This design was run with modified .lib files in place of the original ASAP7 PDK's. Gate delays, capacitances and power were changed (see the excerpt below), so these are not the results of the original ASAP7. The PDK's .lef, .gds and wire RC files are unchanged.

## src/rtl/mem_wb_pkg.sv

```systemverilog
// Shared types for the MEM/WB stage: writeback source select and the payload
// carried through the head and skid registers.
package mem_wb_pkg;

    localparam int MW_DATA_W = 16;
    localparam int MW_LANES  = 4;
    localparam int MW_REG_W  = 4;
    localparam int MW_PC_W   = 16;
    localparam int MW_CNT_W  = 32;
    localparam int MW_VEC_W  = MW_LANES * MW_DATA_W;

    typedef enum logic [1:0] {
        RES_ALU  = 2'b00,
        RES_MEM  = 2'b01,
        RES_PC2  = 2'b10,
        RES_ZERO = 2'b11
    } result_src_e;

    typedef struct packed {
        logic                 reg_write;
        logic                 vec;
        result_src_e          result_src;
        logic [MW_REG_W-1:0]  rd;
        logic [MW_VEC_W-1:0]  alu_res;
        logic [MW_VEC_W-1:0]  read_data;
        logic [MW_PC_W-1:0]   pc_plus2;
    } payload_t;

endpackage

```

## src/rtl/mem_wb_stage_result_mux.sv

```systemverilog
// Combinational writeback result selection; also instantiated by the
// forwarding unit so both see identical result vectors.
module wb_result_mux
    import mem_wb_pkg::*;
#(
    parameter int DATA_W = MW_DATA_W,
    parameter int LANES  = MW_LANES,
    parameter int PC_W   = MW_PC_W
) (
    input  result_src_e              result_src_i,
    input  logic [LANES*DATA_W-1:0]  alu_res_i,
    input  logic [LANES*DATA_W-1:0]  read_data_i,
    input  logic [PC_W-1:0]          pc_plus2_i,
    output logic [LANES*DATA_W-1:0]  result_o
);

    genvar gi;
    generate
        for (gi = 0; gi < LANES; gi++) begin : g_lane
            logic [DATA_W-1:0] pc_lane;

            // Only the scalar lane carries the return address.
            if (gi == 0) begin : g_pc
                if (PC_W >= DATA_W) begin : g_trunc
                    assign pc_lane = pc_plus2_i[DATA_W-1:0];
                end else begin : g_zext
                    assign pc_lane = {{(DATA_W-PC_W){1'b0}}, pc_plus2_i};
                end
            end else begin : g_nopc
                assign pc_lane = '0;
            end

            assign result_o[gi*DATA_W +: DATA_W] =
                (result_src_i == RES_ALU) ? alu_res_i[gi*DATA_W +: DATA_W]   :
                (result_src_i == RES_MEM) ? read_data_i[gi*DATA_W +: DATA_W] :
                (result_src_i == RES_PC2) ? pc_lane                           :
                                            '0;
        end
    endgenerate

endmodule

```

## src/rtl/mem_wb_stage.sv

```systemverilog
// Elastic MEM/WB stage: head register drives WB, a skid register absorbs one
// extra entry so the registered in_ready never loses a transaction.
module mem_wb_stage
    import mem_wb_pkg::*;
#(
    parameter int DATA_W = MW_DATA_W,
    parameter int LANES  = MW_LANES,
    parameter int REG_W  = MW_REG_W,
    parameter int PC_W   = MW_PC_W,
    parameter int CNT_W  = MW_CNT_W
) (
    input  logic                     clk,
    input  logic                     reset,
    input  logic                     flush,
    input  logic                     in_valid,
    output logic                     in_ready,
    input  logic                     reg_write_in,
    input  logic                     vec_in,
    input  logic [1:0]               result_src_in,
    input  logic [REG_W-1:0]         rd_in,
    input  logic [LANES*DATA_W-1:0]  alu_res_in,
    input  logic [LANES*DATA_W-1:0]  read_data_in,
    input  logic [PC_W-1:0]          pc_plus2_in,
    output logic                     out_valid,
    input  logic                     out_ready,
    output logic                     reg_write_out,
    output logic                     vec_out,
    output logic [REG_W-1:0]         rd_out,
    output logic [LANES*DATA_W-1:0]  result_out,
    output logic [CNT_W-1:0]         retired
);

    payload_t          head_q, head_d;
    payload_t          skid_q, skid_d;
    payload_t          in_payload;
    logic              head_valid_q, head_valid_d;
    logic              skid_valid_q, skid_valid_d;
    logic              in_ready_q, in_ready_d;
    logic [CNT_W-1:0]  retired_q, retired_d;
    logic              accept;
    logic              consume;

    always_comb begin
        in_payload            = '0;
        in_payload.reg_write  = reg_write_in;
        in_payload.vec        = vec_in;
        in_payload.result_src = result_src_e'(result_src_in);
        in_payload.rd         = rd_in;
        in_payload.alu_res    = alu_res_in;
        in_payload.read_data  = read_data_in;
        in_payload.pc_plus2   = pc_plus2_in;
    end

    assign accept  = in_valid & in_ready_q;
    assign consume = head_valid_q & out_ready;

    always_comb begin
        head_d       = head_q;
        skid_d       = skid_q;
        head_valid_d = head_valid_q;
        skid_valid_d = skid_valid_q;

        if (flush) begin
            head_valid_d = 1'b0;
            skid_valid_d = 1'b0;
        end else begin
            if (consume && skid_valid_q) begin
                head_d       = skid_q;
                head_valid_d = 1'b1;
                skid_valid_d = 1'b0;
            end else if (!head_valid_q || consume) begin
                head_valid_d = accept;
                if (accept) begin
                    head_d = in_payload;
                end
            end

            // accept implies the skid is empty, so this never overwrites it.
            if (accept && head_valid_q && !consume) begin
                skid_d       = in_payload;
                skid_valid_d = 1'b1;
            end
        end

        in_ready_d = ~skid_valid_d;
        retired_d  = retired_q;
        if (consume && head_q.reg_write) begin
            retired_d = retired_q + CNT_W'(1);
        end
    end

    always_ff @(posedge clk or posedge reset) begin
        if (reset) begin
            head_q       <= '0;
            skid_q       <= '0;
            head_valid_q <= 1'b0;
            skid_valid_q <= 1'b0;
            in_ready_q   <= 1'b1;
            retired_q    <= '0;
        end else begin
            head_q       <= head_d;
            skid_q       <= skid_d;
            head_valid_q <= head_valid_d;
            skid_valid_q <= skid_valid_d;
            in_ready_q   <= in_ready_d;
            retired_q    <= retired_d;
        end
    end

    wb_result_mux #(
        .DATA_W (DATA_W),
        .LANES  (LANES),
        .PC_W   (PC_W)
    ) u_result_mux (
        .result_src_i (head_q.result_src),
        .alu_res_i    (head_q.alu_res),
        .read_data_i  (head_q.read_data),
        .pc_plus2_i   (head_q.pc_plus2),
        .result_o     (result_out)
    );

    assign in_ready      = in_ready_q;
    assign out_valid     = head_valid_q;
    assign reg_write_out = head_q.reg_write & head_valid_q;
    assign vec_out       = head_q.vec;
    assign rd_out        = head_q.rd;
    assign retired       = retired_q;

endmodule

```

## config.mk

```make
export PLATFORM = asap7
export DESIGN_NAME = mem_wb_stage
export DESIGN_NICKNAME = d
export VERILOG_FILES = /design/src/rtl/mem_wb_pkg.sv /design/src/rtl/mem_wb_stage_result_mux.sv /design/src/rtl/mem_wb_stage.sv
export SDC_FILE = /design/constraint.sdc
export NUM_CORES = 1
export LEC_CHECK = 0
export BUFFER_PORTS_ARGS = -buffer_cell BUFx3_ASAP7_75t_R
export CORE_ASPECT_RATIO = 1.25
export CORE_MARGIN = 2.5
export CORE_UTILIZATION = 55
export CORNER = WC
export CTS_CLUSTER_DIAMETER = 25
export CTS_CLUSTER_SIZE = 16
export DETAILED_ROUTE_END_ITERATION = 16
export GPL_ROUTABILITY_DRIVEN = 0
export PLACE_DENSITY_LB_ADDON = 0.12
export RECOVER_POWER = 100
export SYNTH_ARGS = -nofsm -noshare
export SYNTH_HDL_FRONTEND = slang
export SYNTH_SLANG_ARGS = --single-unit
export WC_NLDM_LIB_FILES = /design/modified/asap7sc7p5t_AO_RVT_SS_nldm_211120.lib /design/modified/asap7sc7p5t_INVBUF_RVT_SS_nldm_220122.lib /design/modified/asap7sc7p5t_OA_RVT_SS_nldm_211120.lib /design/modified/asap7sc7p5t_SIMPLE_RVT_SS_nldm_211120.lib /design/modified/asap7sc7p5t_SEQ_RVT_SS_nldm_220123.lib
```

## constraint.sdc

```tcl
# times in ps, capacitances in fF
create_clock -name clk -period 3980 [get_ports clk]
set_input_delay 796 -clock clk [delete_from_list [all_inputs] [get_ports clk]]
set_output_delay 796 -clock clk [all_outputs]
set_load 0.5 [all_outputs]
```

## asap7_excerpts/config.mk

```make
# Some lines of asap7/config.mk
# A value set with ?= is a default, which the design's own settings replace.
export DONT_USE_CELLS          = *x1p*_ASAP7* *xp*_ASAP7*
export DONT_USE_CELLS          += SDF* ICG*
export IO_PLACER_H             ?= M4
export IO_PLACER_V             ?= M5
export MIN_ROUTING_LAYER       ?= M2
export MIN_CLK_ROUTING_LAYER   ?= M4
export MAX_ROUTING_LAYER       ?= M7
```

## asap7_excerpts/tech.lef

```lef
# Some lines of asap7/lef/asap7_tech_1x_201209.lef
LAYER M2
  TYPE ROUTING ;
  DIRECTION HORIZONTAL ;
  WIDTH 0.018 ;
  PITCH 0.045 0.036 ;
END M2
LAYER M3
  TYPE ROUTING ;
  DIRECTION VERTICAL ;
  PITCH 0.036 ;
  WIDTH 0.018 ;
END M3
LAYER M4
  TYPE ROUTING ;
  DIRECTION HORIZONTAL ;
  PITCH 0.048 ;
  WIDTH 0.024 ;
END M4
LAYER M5
  TYPE ROUTING ;
  DIRECTION VERTICAL ;
  PITCH 0.048 ;
  WIDTH 0.024 ;
END M5
LAYER M6
  TYPE ROUTING ;
  DIRECTION HORIZONTAL ;
  PITCH 0.064 ;
  WIDTH 0.032 ;
END M6
LAYER M7
  TYPE ROUTING ;
  DIRECTION VERTICAL ;
  PITCH 0.064 ;
  WIDTH 0.032 ;
  TYPE ROUTING ;
  DIRECTION VERTICAL ;
END M7
# Some lines of asap7/lef/asap7sc7p5t_28_R_1x_220121a.lef
SITE asap7sc7p5t
  CLASS CORE ;
  SIZE 0.054 BY 0.270 ;
END asap7sc7p5t
```

## asap7_excerpts/setRC.tcl

```tcl
# Some lines of asap7/setRC.tcl
# Resistance in kohm and capacitance in fF, per um of wire. Final timing uses extracted values instead.
set_layer_rc -layer M2 -resistance 4.62311E-02 -capacitance 1.84542E-01
set_layer_rc -layer M3 -resistance 3.63251E-02 -capacitance 1.53955E-01
set_layer_rc -layer M4 -resistance 2.03083E-02 -capacitance 1.89434E-01
set_layer_rc -layer M5 -resistance 1.93005E-02 -capacitance 1.71593E-01
set_layer_rc -layer M6 -resistance 1.18619E-02 -capacitance 1.76146E-01
set_layer_rc -layer M7 -resistance 1.25311E-02 -capacitance 1.47030E-01
set_wire_rc -signal -resistance 3.23151E-02 -capacitance 1.73323E-01
set_wire_rc -clock -resistance 5.13971E-02 -capacitance 1.44549E-01
```

## asap7_excerpts/modified/cells.lib

```liberty
/* modified .lib: these are not the original PDK's values */
/* Excerpt of the modified library that the flow read. Cells: for some kinds of gate, the type with
   the most instances after synthesis of run 1. Some cells of the worst setup path after layout of
   run 1 are included. Some of that path's arcs have their delay table, with only the index points
   near the path's slews and loads. The other tables are samples, cut to their first index points.
   All files have the units and conditions of the first. Everything else is left out. */
/* /design/modified/asap7sc7p5t_AO_RVT_SS_nldm_211120.lib (modified) */
library (asap7sc7p5t_AO_RVT_SS_nldm_211120) {
  delay_model : table_lookup;
  capacitive_load_unit (1,ff);
  leakage_power_unit : "1pW";
  time_unit : "1ps";
  voltage_unit : "1V";
  input_threshold_pct_fall : 50;
  input_threshold_pct_rise : 50;
  nom_voltage : 0.63;
  output_threshold_pct_fall : 50;
  output_threshold_pct_rise : 50;
  slew_lower_threshold_pct_fall : 10;
  slew_lower_threshold_pct_rise : 10;
  slew_upper_threshold_pct_fall : 90;
  slew_upper_threshold_pct_rise : 90;
  lu_table_template (delay_template_7x7_x1) {
    variable_1 : input_net_transition;
    variable_2 : total_output_net_capacitance;
  }
  cell (AO21x1_ASAP7_75t_R) {
    area : 0.08748;
    leakage_power () {
      value : 2457.18;
    }
    pin (Y) {
      direction : output;
      function : "(A1 * A2) + (B)";
      timing () {
        related_pin : "A1";
        timing_sense : positive_unate;
        timing_type : combinational;
        cell_rise (delay_template_7x7_x1) {
          index_1 ("5, 10, 20");
          index_2 ("0.72, 1.44");
          values ( \
            "12.7558, 15.4702", \
            "13.4086, 16.1245", \
            "14.6711, 17.3693" \
          );
        }
      }
    }
    pin (A1) {
      direction : input;
      capacitance : 0.499071;
      rise_capacitance : 0.499071;
      fall_capacitance : 0.491848;
    }
    pin (A2) {
      direction : input;
      capacitance : 0.512404;
      rise_capacitance : 0.512174;
      fall_capacitance : 0.512404;
    }
    pin (B) {
      direction : input;
      capacitance : 0.513267;
      rise_capacitance : 0.509581;
      fall_capacitance : 0.513267;
    }
  }
}
/* /design/modified/asap7sc7p5t_INVBUF_RVT_SS_nldm_220122.lib (modified) */
library (asap7sc7p5t_INVBUF_RVT_SS_nldm_211120) {
  lu_table_template (delay_template_7x7_x1) {
    variable_1 : input_net_transition;
    variable_2 : total_output_net_capacitance;
  }
  cell (BUFx2_ASAP7_75t_R) {
    area : 0.0729;
    leakage_power () {
      value : 4959.92;
    }
    pin (Y) {
      direction : output;
      function : "A";
      timing () {
        related_pin : "A";
        timing_sense : positive_unate;
        timing_type : combinational;
        cell_rise (delay_template_7x7_x1) {
          index_1 ("5, 10, 20, 40, 80, 160, 320");
          index_2 ("2.88, 5.76, 11.52, 23.04, 46.08, 92.16");
          values ( \
            "20.1993, 26.7685, 39.4722, 64.6111, 114.797, 215.074", \
            "21.5054, 28.007, 40.7663, 65.8505, 116.056, 216.377", \
            "23.9159, 30.4911, 43.2004, 68.3611, 118.549, 218.829", \
            "28.5572, 35.1386, 47.7908, 72.9579, 123.156, 223.434", \
            "35.5888, 42.2564, 54.9979, 80.0822, 130.276, 230.575", \
            "45.3606, 52.079, 64.8972, 89.9762, 140.076, 240.366", \
            "58.7313, 65.8517, 78.5006, 103.601, 153.946, 254.304" \
          );
        }
      }
    }
    pin (A) {
      direction : input;
      capacitance : 0.481175;
      rise_capacitance : 0.481175;
      fall_capacitance : 0.481056;
    }
  }
  cell (INVx1_ASAP7_75t_R) {
    area : 0.04374;
    leakage_power () {
      value : 1004.16;
    }
    pin (Y) {
      direction : output;
      function : "!A";
      timing () {
        related_pin : "A";
        timing_sense : negative_unate;
        timing_type : combinational;
        cell_rise (delay_template_7x7_x1) {
          index_1 ("5, 10");
          index_2 ("0.72, 1.44, 2.88");
          values ( \
            "5.7629, 8.48151, 13.8496", \
            "6.78919, 9.52656, 14.9008" \
          );
        }
      }
    }
    pin (A) {
      direction : input;
      capacitance : 0.625067;
      rise_capacitance : 0.625067;
      fall_capacitance : 0.624361;
    }
  }
}
/* /design/modified/asap7sc7p5t_OA_RVT_SS_nldm_211120.lib (modified) */
library (asap7sc7p5t_OA_RVT_SS_nldm_211120) {
  lu_table_template (delay_template_7x7_x1) {
    variable_1 : input_net_transition;
    variable_2 : total_output_net_capacitance;
  }
  power_lut_template (power_template_7x7_x1) {
    variable_1 : input_transition_time;
    variable_2 : total_output_net_capacitance;
  }
  cell (OA21x2_ASAP7_75t_R) {
    area : 0.10206;
    leakage_power () {
      value : 4966.4;
    }
    pin (Y) {
      direction : output;
      function : "(A1 * B) + (A2 * B)";
      timing () {
        related_pin : "A2";
        timing_sense : positive_unate;
        timing_type : combinational;
        cell_rise (delay_template_7x7_x1) {
          index_1 ("160, 320");
          index_2 ("1.44, 2.88");
          values ( \
            "33.2991, 36.3708", \
            "42.778, 46.3059" \
          );
        }
      }
      internal_power () {
        related_pin : "B";
        when : "(!A1 * A2)";
        rise_power (power_template_7x7_x1) {
          index_1 ("5, 10");
          index_2 ("1.44, 2.88");
          values ( \
            "0.133524, 0.13939", \
            "0.131656, 0.137315" \
          );
        }
      }
    }
    pin (A1) {
      direction : input;
      capacitance : 0.502745;
      rise_capacitance : 0.498164;
      fall_capacitance : 0.502745;
    }
    pin (A2) {
      direction : input;
      capacitance : 0.532066;
      rise_capacitance : 0.532066;
      fall_capacitance : 0.531302;
    }
    pin (B) {
      direction : input;
      capacitance : 0.520976;
      rise_capacitance : 0.520976;
      fall_capacitance : 0.515036;
    }
  }
}
/* /design/modified/asap7sc7p5t_SIMPLE_RVT_SS_nldm_211120.lib (modified) */
library (asap7sc7p5t_SIMPLE_RVT_SS_nldm_211120) {
  lu_table_template (delay_template_7x7_x1) {
    variable_1 : input_net_transition;
    variable_2 : total_output_net_capacitance;
  }
  power_lut_template (power_template_7x7_x1) {
    variable_1 : input_transition_time;
    variable_2 : total_output_net_capacitance;
  }
  cell (AND2x2_ASAP7_75t_R) {
    area : 0.08748;
    leakage_power () {
      value : 5375.13;
    }
    pin (Y) {
      direction : output;
      function : "(A * B)";
      timing () {
        related_pin : "A";
        timing_sense : positive_unate;
        timing_type : combinational;
        cell_rise (delay_template_7x7_x1) {
          index_1 ("5, 10, 20");
          index_2 ("1.44, 2.88");
          values ( \
            "23.2319, 27.8902", \
            "24.4026, 29.0586", \
            "26.5533, 31.1948" \
          );
        }
      }
    }
    pin (A) {
      direction : input;
      capacitance : 0.501196;
      rise_capacitance : 0.501196;
      fall_capacitance : 0.489612;
    }
    pin (B) {
      direction : input;
      capacitance : 0.549235;
      rise_capacitance : 0.548675;
      fall_capacitance : 0.549235;
    }
  }
  cell (NAND2x1_ASAP7_75t_R) {
    area : 0.08748;
    leakage_power () {
      value : 1356.47;
    }
    pin (Y) {
      direction : output;
      function : "(!A) + (!B)";
      timing () {
        related_pin : "A";
        timing_sense : negative_unate;
        timing_type : combinational;
        cell_rise (delay_template_7x7_x1) {
          index_1 ("5, 10");
          index_2 ("0.72, 1.44");
          values ( \
            "9.66157, 12.7251", \
            "10.7228, 13.8127" \
          );
        }
      }
      internal_power () {
        related_pin : "B";
        rise_power (power_template_7x7_x1) {
          index_1 ("5, 10, 20");
          index_2 ("0.72, 1.44, 2.88");
          values ( \
            "0.113029, 0.116564, 0.119136", \
            "0.108387, 0.112813, 0.115879", \
            "0.104782, 0.10717, 0.11164" \
          );
        }
      }
    }
    pin (A) {
      direction : input;
      capacitance : 1.12838;
      rise_capacitance : 1.12838;
      fall_capacitance : 1.08875;
    }
    pin (B) {
      direction : input;
      capacitance : 1.12782;
      rise_capacitance : 1.12771;
      fall_capacitance : 1.12782;
    }
  }
  cell (NOR2x1_ASAP7_75t_R) {
    area : 0.08748;
    leakage_power () {
      value : 2691.53;
    }
    pin (Y) {
      direction : output;
      function : "(!A * !B)";
      timing () {
        related_pin : "A";
        timing_sense : negative_unate;
        timing_type : combinational;
        cell_rise (delay_template_7x7_x1) {
          index_1 ("5, 10, 20");
          index_2 ("0.72, 1.44");
          values ( \
            "12.5502, 16.7353", \
            "14.0191, 18.2353", \
            "16.562, 20.8096" \
          );
        }
      }
    }
    pin (A) {
      direction : input;
      capacitance : 1.11884;
      rise_capacitance : 1.08658;
      fall_capacitance : 1.11884;
    }
    pin (B) {
      direction : input;
      capacitance : 1.13723;
      rise_capacitance : 1.13723;
      fall_capacitance : 1.13518;
    }
  }
  cell (OR4x1_ASAP7_75t_R) {
    area : 0.10206;
    leakage_power () {
      value : 2623.69;
    }
    pin (Y) {
      direction : output;
      function : "(A) + (B) + (C) + (D)";
    }
    pin (A) {
      direction : input;
      capacitance : 0.581687;
      rise_capacitance : 0.581687;
      fall_capacitance : 0.578729;
    }
    pin (B) {
      direction : input;
      capacitance : 0.535374;
      rise_capacitance : 0.528655;
      fall_capacitance : 0.535374;
    }
    pin (C) {
      direction : input;
      capacitance : 0.531146;
      rise_capacitance : 0.522844;
      fall_capacitance : 0.531146;
    }
    pin (D) {
      direction : input;
      capacitance : 0.551193;
      rise_capacitance : 0.541056;
      fall_capacitance : 0.551193;
    }
  }
  cell (OR5x1_ASAP7_75t_R) {
    area : 0.11664;
    pin (Y) {
      direction : output;
      function : "(A) + (B) + (C) + (D) + (E)";
      timing () {
        related_pin : "C";
        timing_sense : positive_unate;
        timing_type : combinational;
        cell_rise (delay_template_7x7_x1) {
          index_1 ("20, 40, 80");
          index_2 ("0.72, 1.44");
          values ( \
            "23.4086, 27.2531", \
            "28.5772, 32.408", \
            "36.7164, 40.6025" \
          );
        }
      }
    }
    pin (A) {
      direction : input;
      capacitance : 0.507211;
      rise_capacitance : 0.507211;
      fall_capacitance : 0.505025;
    }
    pin (B) {
      direction : input;
      capacitance : 0.456476;
      rise_capacitance : 0.449928;
      fall_capacitance : 0.456476;
    }
    pin (C) {
      direction : input;
      capacitance : 0.454854;
      rise_capacitance : 0.44633;
      fall_capacitance : 0.454854;
    }
    pin (D) {
      direction : input;
      capacitance : 0.456198;
      rise_capacitance : 0.446158;
      fall_capacitance : 0.456198;
    }
    pin (E) {
      direction : input;
      capacitance : 0.495254;
      rise_capacitance : 0.484175;
      fall_capacitance : 0.495254;
    }
  }
  cell (TIEHIx1_ASAP7_75t_R) {
    area : 0.04374;
    leakage_power () {
      value : 2.35861;
    }
    pin (H) {
      direction : output;
      function : "1";
    }
  }
  cell (XNOR2x1_ASAP7_75t_R) {
    area : 0.17496;
    leakage_power () {
      value : 5683.41;
    }
    pin (Y) {
      direction : output;
      function : "(A * B) + (!A * !B)";
      timing () {
        related_pin : "A";
        timing_sense : positive_unate;
        timing_type : combinational;
        when : "B";
        cell_rise (delay_template_7x7_x1) {
          index_1 ("5, 10, 20");
          index_2 ("0.72, 1.44");
          values ( \
            "26.5967, 29.8014", \
            "27.9487, 31.079", \
            "31.1839, 34.1987" \
          );
        }
      }
    }
    pin (A) {
      direction : input;
      capacitance : 1.58813;
      rise_capacitance : 1.57451;
      fall_capacitance : 1.58813;
    }
    pin (B) {
      direction : input;
      capacitance : 1.59819;
      rise_capacitance : 1.59162;
      fall_capacitance : 1.59819;
    }
  }
}
/* /design/modified/asap7sc7p5t_SEQ_RVT_SS_nldm_220123.lib (modified) */
library (asap7sc7p5t_SEQ_RVT_SS_nldm_220123) {
  lu_table_template (delay_template_7x7) {
    variable_1 : input_net_transition;
    variable_2 : total_output_net_capacitance;
  }
  power_lut_template (passive_power_template_7x1) {
    variable_1 : input_transition_time;
  }
  cell (DFFASRHQNx1_ASAP7_75t_R) {
    area : 0.37908;
    leakage_power () {
      value : 5966.54;
    }
    pin (QN) {
      direction : output;
      function : "IQN";
      timing () {
        related_pin : "CLK";
        timing_sense : non_unate;
        timing_type : rising_edge;
        cell_rise (delay_template_7x7) {
          index_1 ("5, 10, 20");
          index_2 ("0.72, 1.44");
          values ( \
            "45.2467, 50.1251", \
            "46.3519, 51.2392", \
            "48.5828, 53.4748" \
          );
        }
      }
    }
    pin (CLK) {
      direction : input;
      capacitance : 0.499079;
      rise_capacitance : 0.499079;
      fall_capacitance : 0.498405;
      internal_power () {
        when : "(!D * !RESETN * !SETN * !QN)";
        rise_power (passive_power_template_7x1) {
          index_1 ("5, 10, 20");
          values ( \
            "0.137974, 0.136952, 0.135334" \
          );
        }
      }
    }
    pin (D) {
      direction : input;
      capacitance : 0.606983;
      rise_capacitance : 0.606983;
      fall_capacitance : 0.599947;
    }
    pin (RESETN) {
      direction : input;
      capacitance : 0.809629;
      rise_capacitance : 0.809629;
      fall_capacitance : 0.806226;
    }
    pin (SETN) {
      direction : input;
      capacitance : 1.18037;
      rise_capacitance : 1.18037;
      fall_capacitance : 1.17978;
    }
    ff (IQN,IQNN) {
      clear : "!SETN";
      clocked_on : "CLK";
      next_state : "!D";
      preset : "!RESETN";
    }
  }
}
```

(results with the modified .lib)
# The excerpt's cells in the synthesized netlist of run 1
# lib_cell count total_area_um2
set synth_cells_by_type {}
lappend synth_cells_by_type {DFFASRHQNx1 339 128.508}
lappend synth_cells_by_type {OA21x2 305 31.128}
lappend synth_cells_by_type {INVx1 277 12.116}
lappend synth_cells_by_type {BUFx2 231 16.840}
lappend synth_cells_by_type {NAND2x1 218 19.071}
lappend synth_cells_by_type {AO21x1 170 14.872}
lappend synth_cells_by_type {OR4x1 165 16.840}
lappend synth_cells_by_type {XNOR2x1 15 2.624}
lappend synth_cells_by_type {OR5x1 12 1.400}
lappend synth_cells_by_type {NOR2x1 8 0.700}
lappend synth_cells_by_type {AND2x2 4 0.350}
lappend synth_cells_by_type {TIEHIx1 1 0.044}
lappend synth_cells_by_type {{types not in the excerpt (12)} 258 30.428}
lappend synth_cells_by_type {{all cells} 2003 274.920}

# Cell delays on the worst setup path of the routed design of run 1
# With extracted wires. A load is pins plus wire; the timer also models wire resistance, so a delay can differ from the table's value at that load.
dict set report layout_launch {
  path_kind {input-to-reg}
  input_arrival_ps 796.0
}
# lib_cell pins edges input_wire_delay_ps in_slew_ps fanout output_load_fF arc_delay_ps out_arrival_ps
set layout_path_arcs {}
lappend layout_path_arcs {BUFx2 A->Y rise->rise 0.1 0.2 6 6.23 25.6 821.7}
lappend layout_path_arcs {OR5x1 C->Y rise->rise 2.6 36.6 2 1.17 30.0 854.3}
lappend layout_path_arcs {BUFx2 A->Y rise->rise 0.1 25.6 101 98.95 193.4 1047.8}
lappend layout_path_arcs {BUFx2 A->Y rise->rise 69.8 573.6 109 107.87 281.7 1399.2}
lappend layout_path_arcs {OA21x2 A2->Y rise->rise 59.2 603.5 1 0.97 58.1 1516.6}
dict set report layout_capture {
  arrival_ps 1516.7
  t_required_ps 4037.8
  setup_slack_ps 2521.1
}

(results with the modified .lib)
==> impl_metrics.toml, run 1 <==
[hold_path]
min_from = "retired[7]"
hold-path-cell-count = 1
hold-path-endpoint = "retired[7]"
hold_path_class = "register to register"

[cells_and_area]
diodes = 0
nNetsFinal = 2574
fin_util = 0.632
drive_gt1_frac = 0.293
fillers = 2663
syn_to_final_growth_pct = 12.5
finalNonFillerCells = 2598

[timing]
finalSetupViolCount = 0
tns_ps = 0
period_share = 0.367
hold_violations = 0
rsz0062_at_grt = "no"
fmax_ghz = 0.685
layout_min_cycle_time_ps = 1459
setup_slack_ps = 2521
worst_slew_pin_slew_ps = 651
skew_ps = 8.80
maxSlewViolCount = 957
slew_headroom = -1.04

[pwr]
power.total_uw = 198
p_switching_uw = 77.6
clockPowerShare = 0.269
peakVddDrop_uv = 301
p_leak_uw = 5.10
pwr-share-seq = 0.389
p_comb_frac = 0.343
p_int_uw = 115
swShare = 0.393
power_density_nw_per_um2 = 639

[synth]
yosysTopAreaCell = "DFFASRHQNx1"
synthArstFlopShare = 1.00
synth_warnings = 1
synth_top_flop_cell = "DFFASRHQNx1"
ys_seq_area_frac = 0.467
synth_cells = 2003
avgSynthCellArea_um2 = 0.137
ys_seq_elements = 339
synth_most_common_cell = "DFFASRHQNx1"
synth_cell_type_count = 24
ys_top_cells_by_count = "DFFASRHQNx1, OA21x2, INVx1"
synth_top_area_share = 0.467
netlist_area_um2 = 275
synth.area.top_cells = "DFFASRHQNx1, OA21x2, NAND2x1, AOI21x1, BUFx2"

[critical_path]
reg2regPathDepth = 5
reg2reg_to = "skid_q[134]"
cp.required_ps = 4038
crit_fanout = 109
crit_type = "primary input to register"
arrival_ps = 1517
r2r_start = "out_valid"
start_kind = "primary input"
reg2reg_slack_ps = 2971
endpoint_kind = "register"

[global_routing]
grt_pass1_wl_mm = 10.2
grt_pass1_vias = 17913
track_usage = 0.104
grt-ovfl-total = 0
grt_max_degree = 129

[die]
fp-row-count = 91
core-area_um2 = 490
pin_count = 261
die-area_um2 = 750
dieWidth_um = 25.0
dieHeight_um = 30.0
start_util = 0.562

[clock_network]
htreeDepth = 1
clock_latency_ps = 87
cts_root_buf = "BUFx8"
cts_max_path_buffers = 3
clk_pin_slew_worst_paths_ps = 13
cts_resized = 0
cts_tree = "built"
cts_hold_buf = 0
numCtsBuffers = 25
cts_setup_buffers = 0
clock-sinks = 339

[drt]
vias = 19874
wl_per_cell_um = 2.60
firstDrtPassIters = 4
vias_per_cell = 7.65
wl_m2_mm = 2.21
wl_m3_mm = 3.26
totalWireLength_mm = 6.75
drc = 0
dr.first_iter.drc_count = 484
dr_wl_m4_um = 924
postRouteAntennaNets = 0

[outcome]
violations = "max-capacitance violations, max-slew violations"
status = "finished with violations"

[run]
cap_viol_max_count = 6

[place]
dp_slack_ps = 2823
placed_cells = 2571
hpwl_mm = 4.37
numPortBuffers = 260
area by class of cell:
class | count | area [um^2] | area share
clock buffer | 25 | 7.58 | 0.0245
clock inverter | 1 | 0.190 | 0.000613
inverter | 277 | 12.1 | 0.0392
multi-input combinational | 1152 | 117 | 0.379
sequential | 339 | 129 | 0.416
tap | 182 | 5.31 | 0.0172
tie | 339 | 14.8 | 0.0479
timing repair buffer | 283 | 23.6 | 0.0763
logic make-up (layout without fill, tap and decap cells):
group | count (synthesis) | in the layout | synth area share
buf+inv | 511 | 586 | 0.106
simple gates | 427 | 427 | 0.147
other cells | 1 | 339 | 0.000159
compound gates | 696 | 696 | 0.261
flops | 339 | 339 | 0.467
xor+xnor | 29 | 29 | 0.0177
cell usage in the layout (no fill, tap or decap), types with 2 or more instances in the layout:
master       Yosys  final
AND2x2           4      4
AO21x1         170    170
AOI21x1        154    154
BUFx16f          0     22
BUFx2          231    115
BUFx3            2    164
BUFx6f           1      3
BUFx8            0      3
DFFASRHQNx1    339    339
INVx1          277    277
NAND2x1        218    218
NOR2x1           8      8
OA211x2         64     64
OA21x2         305    305
OAI21x1          2      2
OR2x2            3      3
OR3x1            7      7
OR4x1          165    165
OR4x2            5      5
OR5x1           12     12
OR5x2            4      4
TIEHIx1          1    339
XNOR2x1         15     15
XNOR2x2         14     14
critical path: stages:
cell and delay (ps):
BUFx2 26, OR5x1 30, BUFx2 193, BUFx2 282, OA21x2 58
power groups by stage:
stage | clock network [uW] | logic [uW] | registers, uW
2_1_floorplan | 0 | 56.4 | 75.9
6_report | 53.1 | 67.7 | 76.8
3_5_place_dp | 0 | 69.0 | 77.2
3_3_place_gp | 0 | 68.3 | 76.8
4_1_cts | 53.4 | 69.3 | 76.7
5_1_grt | 55.8 | 71.8 | 77.9
how the worst max path moves through the flow:
stage,startpoint,cells past startpoint,slack (ps),endpoint
6_report,out_ready,5,2521,skid_q[134]
4_1_cts,head_q[149],5,2787,result_out[12]
2_1_floorplan,reset,1,1955,in_ready
3_5_place_dp,out_ready,7,2823,head_q[56]
5_1_grt,out_ready,5,2510,skid_q[134]
3_3_place_gp,out_ready,7,2824,head_q[52]
through the flow:
stage	hold slack [ps]	area, um^2
floorplan	50.3	290
global placement	53.3	303
detailed placement	53.8	303
CTS	53.7	311
global route	56.2	309
finish	54.9	309
sequential cells by signal, summed over array words and instances (netlist names):
name          cells
skid_q          152
head_q          147
skid_valid_q      1
rd_out            4
vec_out           1
retired          32
out_valid         1
in_ready          1
per-layer routing:
layer	vias to the layer above	global-route usage
M4	199	0.0352
M3	1477	0.208
M1	7114	-
M5	6	0.0347
M7	-	0
M6	0	0
M2	11078	0.233
(Power assumes the default switching activity.)
==> inputs of run 2 (changes only) <==
Clock period 3980 ps to 1463 ps, I/O delays scaled along.
(results with the modified .lib)
==> run 2 against run 1 <==
The run still ends with max-capacitance violations, max-slew violations unresolved. Final area down 0.13%. Register-to-register slack got worse by 2300 ps. Count of clock-buffer cells in the layout unchanged. Sequential share of layout area is 0.055 points higher. Global-route usage hardly changed. Die area unchanged. Via count up 0.42%. Final cell count unchanged. Worst setup slack got worse by 2000 ps. Sequential power increased to 2.7 times the previous value. Critical path depth shrank 1. Wire length is 0.24% higher. Critical path type is now primary input to asynchronous set/reset pin.
==> impl_metrics.toml, run 2 (synthesized netlist as in run 1, its figures left out) <==
[outcome]
violations = "max-capacitance violations, max-slew violations"
status = "finished with violations"

[cells_and_area]
fin_util = 0.631
regMostFlops = "skid_q"
final_cell_mix = "DFFASRHQNx1, TIEHIx1, OA21x2, INVx1, NAND2x1"
nNetsFinal = 2574
syn_to_final_growth_pct = 12.3
diodes = 0
largest_reg_flops = 152
drive_gt1_frac = 0.293

[pwr]
power_density_nw_per_um2 = 1710
p_leak_uw = 5.07
peakVddDrop_uv = 766
power.total_uw = 529

[timing]
hold_violations = 0
layout_min_cycle_time_ps = 991
maxSlewViolCount = 910
skew_ps = 9.36
setup_slack_ps = 472
finalSetupViolCount = 0
fmax_ghz = 1.01
period_share = 0.677
tns_ps = 0
rsz0062_at_grt = "no"
slew_headroom = -1.92
worst_slew_pin_slew_ps = 935

[drt]
totalWireLength_mm = 6.77
vias = 19958
firstDrtPassIters = 4
drc = 0
wl_per_cell_um = 2.60
dr.first_iter.drc_count = 468
vias_per_cell = 7.68
postRouteAntennaNets = 0

[die]
fp-row-count = 91
start_util = 0.562
die-area_um2 = 750
dieWidth_um = 25.0
pin_count = 261
core-area_um2 = 490
dieHeight_um = 30.0

[place]
hpwl_mm = 4.42
dp_slack_ps = 779
numPortBuffers = 260

[clock_network]
clock_latency_ps = 88
cts_resized = 0
numCtsBuffers = 25
clock-sinks = 339
cts_root_buf = "BUFx8"
cts_hold_buf = 0
cts_setup_buffers = 0
clk_pin_slew_worst_paths_ps = 14
cts_max_path_buffers = 3
htreeDepth = 1
cts_tree = "built"

[global_routing]
grt_pass1_wl_mm = 10.3
grt_max_degree = 134
grt_pass1_vias = 17808
track_usage = 0.105
grt-ovfl-total = 0

[critical_path]
start_kind = "primary input"
endpoint_kind = "asynchronous set/reset pin"
crit_type = "primary input to asynchronous set/reset pin"
crit_fanout = 102
arrival_ps = 1087
cp.required_ps = 1559
reg2regPathDepth = 5

[run]
cap_viol_max_count = 4

[hold_path]
hold_path_class = "register to register"
hold-path-cell-count = 1
-- run 2: per-layer routing --
metal / GRT usage / routed length [um] / vias up
M2: 0.239 / 2240 / 11161
M1: - / - / 7113
M7: 0 / 0 / -
M6: 0 / 1 / 4
M4: 0.0390 / 949 / 207
M3: 0.203 / 3220 / 1459
M5: 0.0334 / 355 / 14
-- run 2: where the power goes --
part	internal (uW)	leakage, uW	switching [uW]
Sequential	166	1.28	42.0
Combinational	84.0	3.35	88.7
Clock	62.2	0.441	81.3
Total	312	5.07	212
-- run 2: worst paths after layout --
kind	start	endpoint	slack (ps)
worst max-delay path	reset	head_q[4]	472
worst min-delay path	retired[7]	retired[7]	55
worst max register to register	out_valid	skid_q[41]	717
worst min register to register	retired[7]	retired[7]	55
max in group clk	out_ready	head_q[8]	556
min in group asynchronous	reset	skid_q[122]	481
-- run 2: critical path: stages --
cell and delay [ps]:
BUFx2 16, INVx1 367, BUFx2 203, BUFx2 155
-- run 2: through the flow --
stage               hold slack [ps]  std cells  instance area [um^2]
finish                         54.9       2598                   309
CTS                            55.5       2597                   311
floorplan                      50.3       2341                   290
global route                   57.6       2598                   309
global placement               53.1       2571                   303
detailed placement             55.6       2571                   303
-- run 2: cell type report --
cell class                      instances  area, um^2
Sequential cell                       339         129
Inverter                              277        12.1
Tap cell                              182        5.31
Clock buffer                           25        7.58
Multi-Input combinational cell       1152         117
Tie cell                              339        14.8
Clock inverter                          1       0.190
Fill cell                            2708         181
Timing Repair Buffer                  283        23.2
==> inputs of run 3 (changes only) <==
Settings changed: ABC_AREA set to 1.
Clock period 1463 ps to 948 ps, I/O delays scaled along.
(results with the modified .lib)
==> run 3 against run 2 <==
The flow still finishes with violations (max-capacitance violations, max-slew violations). Critical path type is now register to primary output. Sequential power grew 53%. Global-route usage is 0.62 points lower. Clock skew is 0.47 ps higher. Wire length fell by 11%.
==> impl_metrics.toml, run 3 <==
[global_routing]
grt_max_degree = 114
track_usage = 0.0984
grt-ovfl-total = 0
grt_pass1_vias = 16444
grt_pass1_wl_mm = 9.26

[timing]
tns_ps = 0
slew_headroom = -1.93
worst_slew_pin_slew_ps = 938
maxSlewViolCount = 503
skew_ps = 9.83
period_share = 0.784
rsz0062_at_grt = "no"
fmax_ghz = 1.35
hold_violations = 0
layout_min_cycle_time_ps = 743
finalSetupViolCount = 0

[pwr]
p_leak_uw = 5.09
power_density_nw_per_um2 = 2640
peakVddDrop_uv = 1410
power.total_uw = 790

[clock_network]
clk_pin_slew_worst_paths_ps = 14
cts_setup_buffers = 0
cts_root_buf = "BUFx8"
numCtsBuffers = 25
cts_max_path_buffers = 3
clock_latency_ps = 88
cts_hold_buf = 0
cts_resized = 0
htreeDepth = 1
cts_tree = "built"
clock-sinks = 339

[die]
die-area_um2 = 719
dieHeight_um = 29.4
start_util = 0.559
core-area_um2 = 467
pin_count = 261
fp-row-count = 89
dieWidth_um = 24.5

[synth]
avgSynthCellArea_um2 = 0.150
synth.area.top_cells = "DFFASRHQNx1, AO21x1, OAI21x1, NAND2x1, OA21x2"
netlist_area_um2 = 261
synth_cell_type_count = 27
yosysTopAreaCell = "DFFASRHQNx1"
synth_cells = 1744
synth_top_area_share = 0.492
ys_top_cells_by_count = "DFFASRHQNx1, AO21x1, NAND2x1"
synth_warnings = 1
ys_seq_elements = 339
synth_most_common_cell = "DFFASRHQNx1"
ys_seq_area_frac = 0.492
synth_top_flop_cell = "DFFASRHQNx1"
synthArstFlopShare = 1.00

[cells_and_area]
nNetsFinal = 2410
syn_to_final_growth_pct = 14.6
fillers = 2485
drive_gt1_frac = 0.227
finalNonFillerCells = 2430
final_cell_mix = "DFFASRHQNx1, TIEHIx1, AO21x1, NAND2x1, NOR2x1"
largest_reg_flops = 152
fin_area_um2 = 299
regMostFlops = "skid_q"
diodes = 0

[critical_path]
start_kind = "register"
arrival_ps = 554
crit_type = "register to primary output"
worstPathCellList = "NAND2x1 -> BUFx2 -> OA21x2 -> OAI21x1 -> BUFx2"
cpMaxStageDelayCell = "BUFx2"
reg2regPathDepth = 5
crit_start = "head_q[149]"
crit_fanout = 55
endpoint_kind = "primary output"
cpMostUsedCell = "BUFx2"
r2r_start = "out_valid"
cp.required_ps = 758
slowest_delay_ps = 176
reg2reg_slack_ps = 278

[drt]
vias = 17830
dr.first_iter.drc_count = 395
totalWireLength_mm = 6.03
wl_m2_mm = 2.05
wl_m3_mm = 2.92
vias_per_cell = 7.34
top_layer_used = "M5"
dr_wl_m4_um = 761
drc = 0
wl_per_cell_um = 2.48
firstDrtPassIters = 4
postRouteAntennaNets = 0

[run]
cap_viol_max_count = 1

[outcome]
violations = "max-capacitance violations, max-slew violations"
status = "finished with violations"

[hold_path]
hold_path_class = "register to register"
hold-path-cell-count = 2
min_from = "head_q[89]"

[place]
numPortBuffers = 260
placed_cells = 2404
hpwl_mm = 4.15
placed_area_um2 = 294
run 3: where the power goes:
group / internal, uW / leakage, uW / switching, uW / total, uW
Clock: 96.0 / 0.441 / 124 / 220
Sequential: 258 / 1.21 / 61.2 / 320
Combinational: 115 / 3.44 / 131 / 250
Total: 469 / 5.09 / 316 / 790
run 3: worst max-delay path: cells and delay by family, from the launching register on:
family	cells	cell delay, ps
DFF	1	110
and+or+nand+nor	1	79
buffers and inverters	2	198
AOI/OAI and AO/OA	2	57
run 3: area by class of cell:
type,instances,area [um^2],area share
Clock inverter,1,0.190,0.000633
Tap cell,178,5.19,0.0173
Multi-Input combinational cell,1184,116,0.388
Inverter,82,3.60,0.0120
Timing Repair Buffer,282,23.3,0.0780
Clock buffer,25,7.58,0.0253
Sequential cell,339,129,0.429
Tie cell,339,14.8,0.0496
run 3: final timing paths:
kind,to
setup / recovery,result_out[14]
max in group asynchronous,head_q[42]
min in group asynchronous,skid_q[57]
hold / removal,head_q[89]
setup reg to reg,head_q[18]
hold reg to reg,head_q[89]
run 3: kinds of logic (layout without fill, tap and decap cells):
kind of cell	Yosys count	after routing	share of synthesized area
simple gates	453	453	0.157
xor+xnor	8	8	0.00491
flops	339	339	0.492
buf+inv	220	390	0.0633
other cells	1	339	0.000167
compound gates	723	723	0.283
run 3: metrics by stage:
stage / hold slack (ps) / worst slack, ps / utilization
floorplan: 50.5 / 143 / -
global placement: 52.1 / 337 / 0.629
detailed placement: 52.4 / 330 / 0.629
CTS: 52.4 / 318 / 0.645
global route: 54.5 / 177 / 0.641
finish: 52.1 / 205 / 0.641
run 3: metal layers:
layer,track usage,up-vias
M1,-,6505
M2,0.218,10076
M5,0.0304,0
M6,0,0
M7,0,-
M4,0.0394,181
M3,0.195,1068
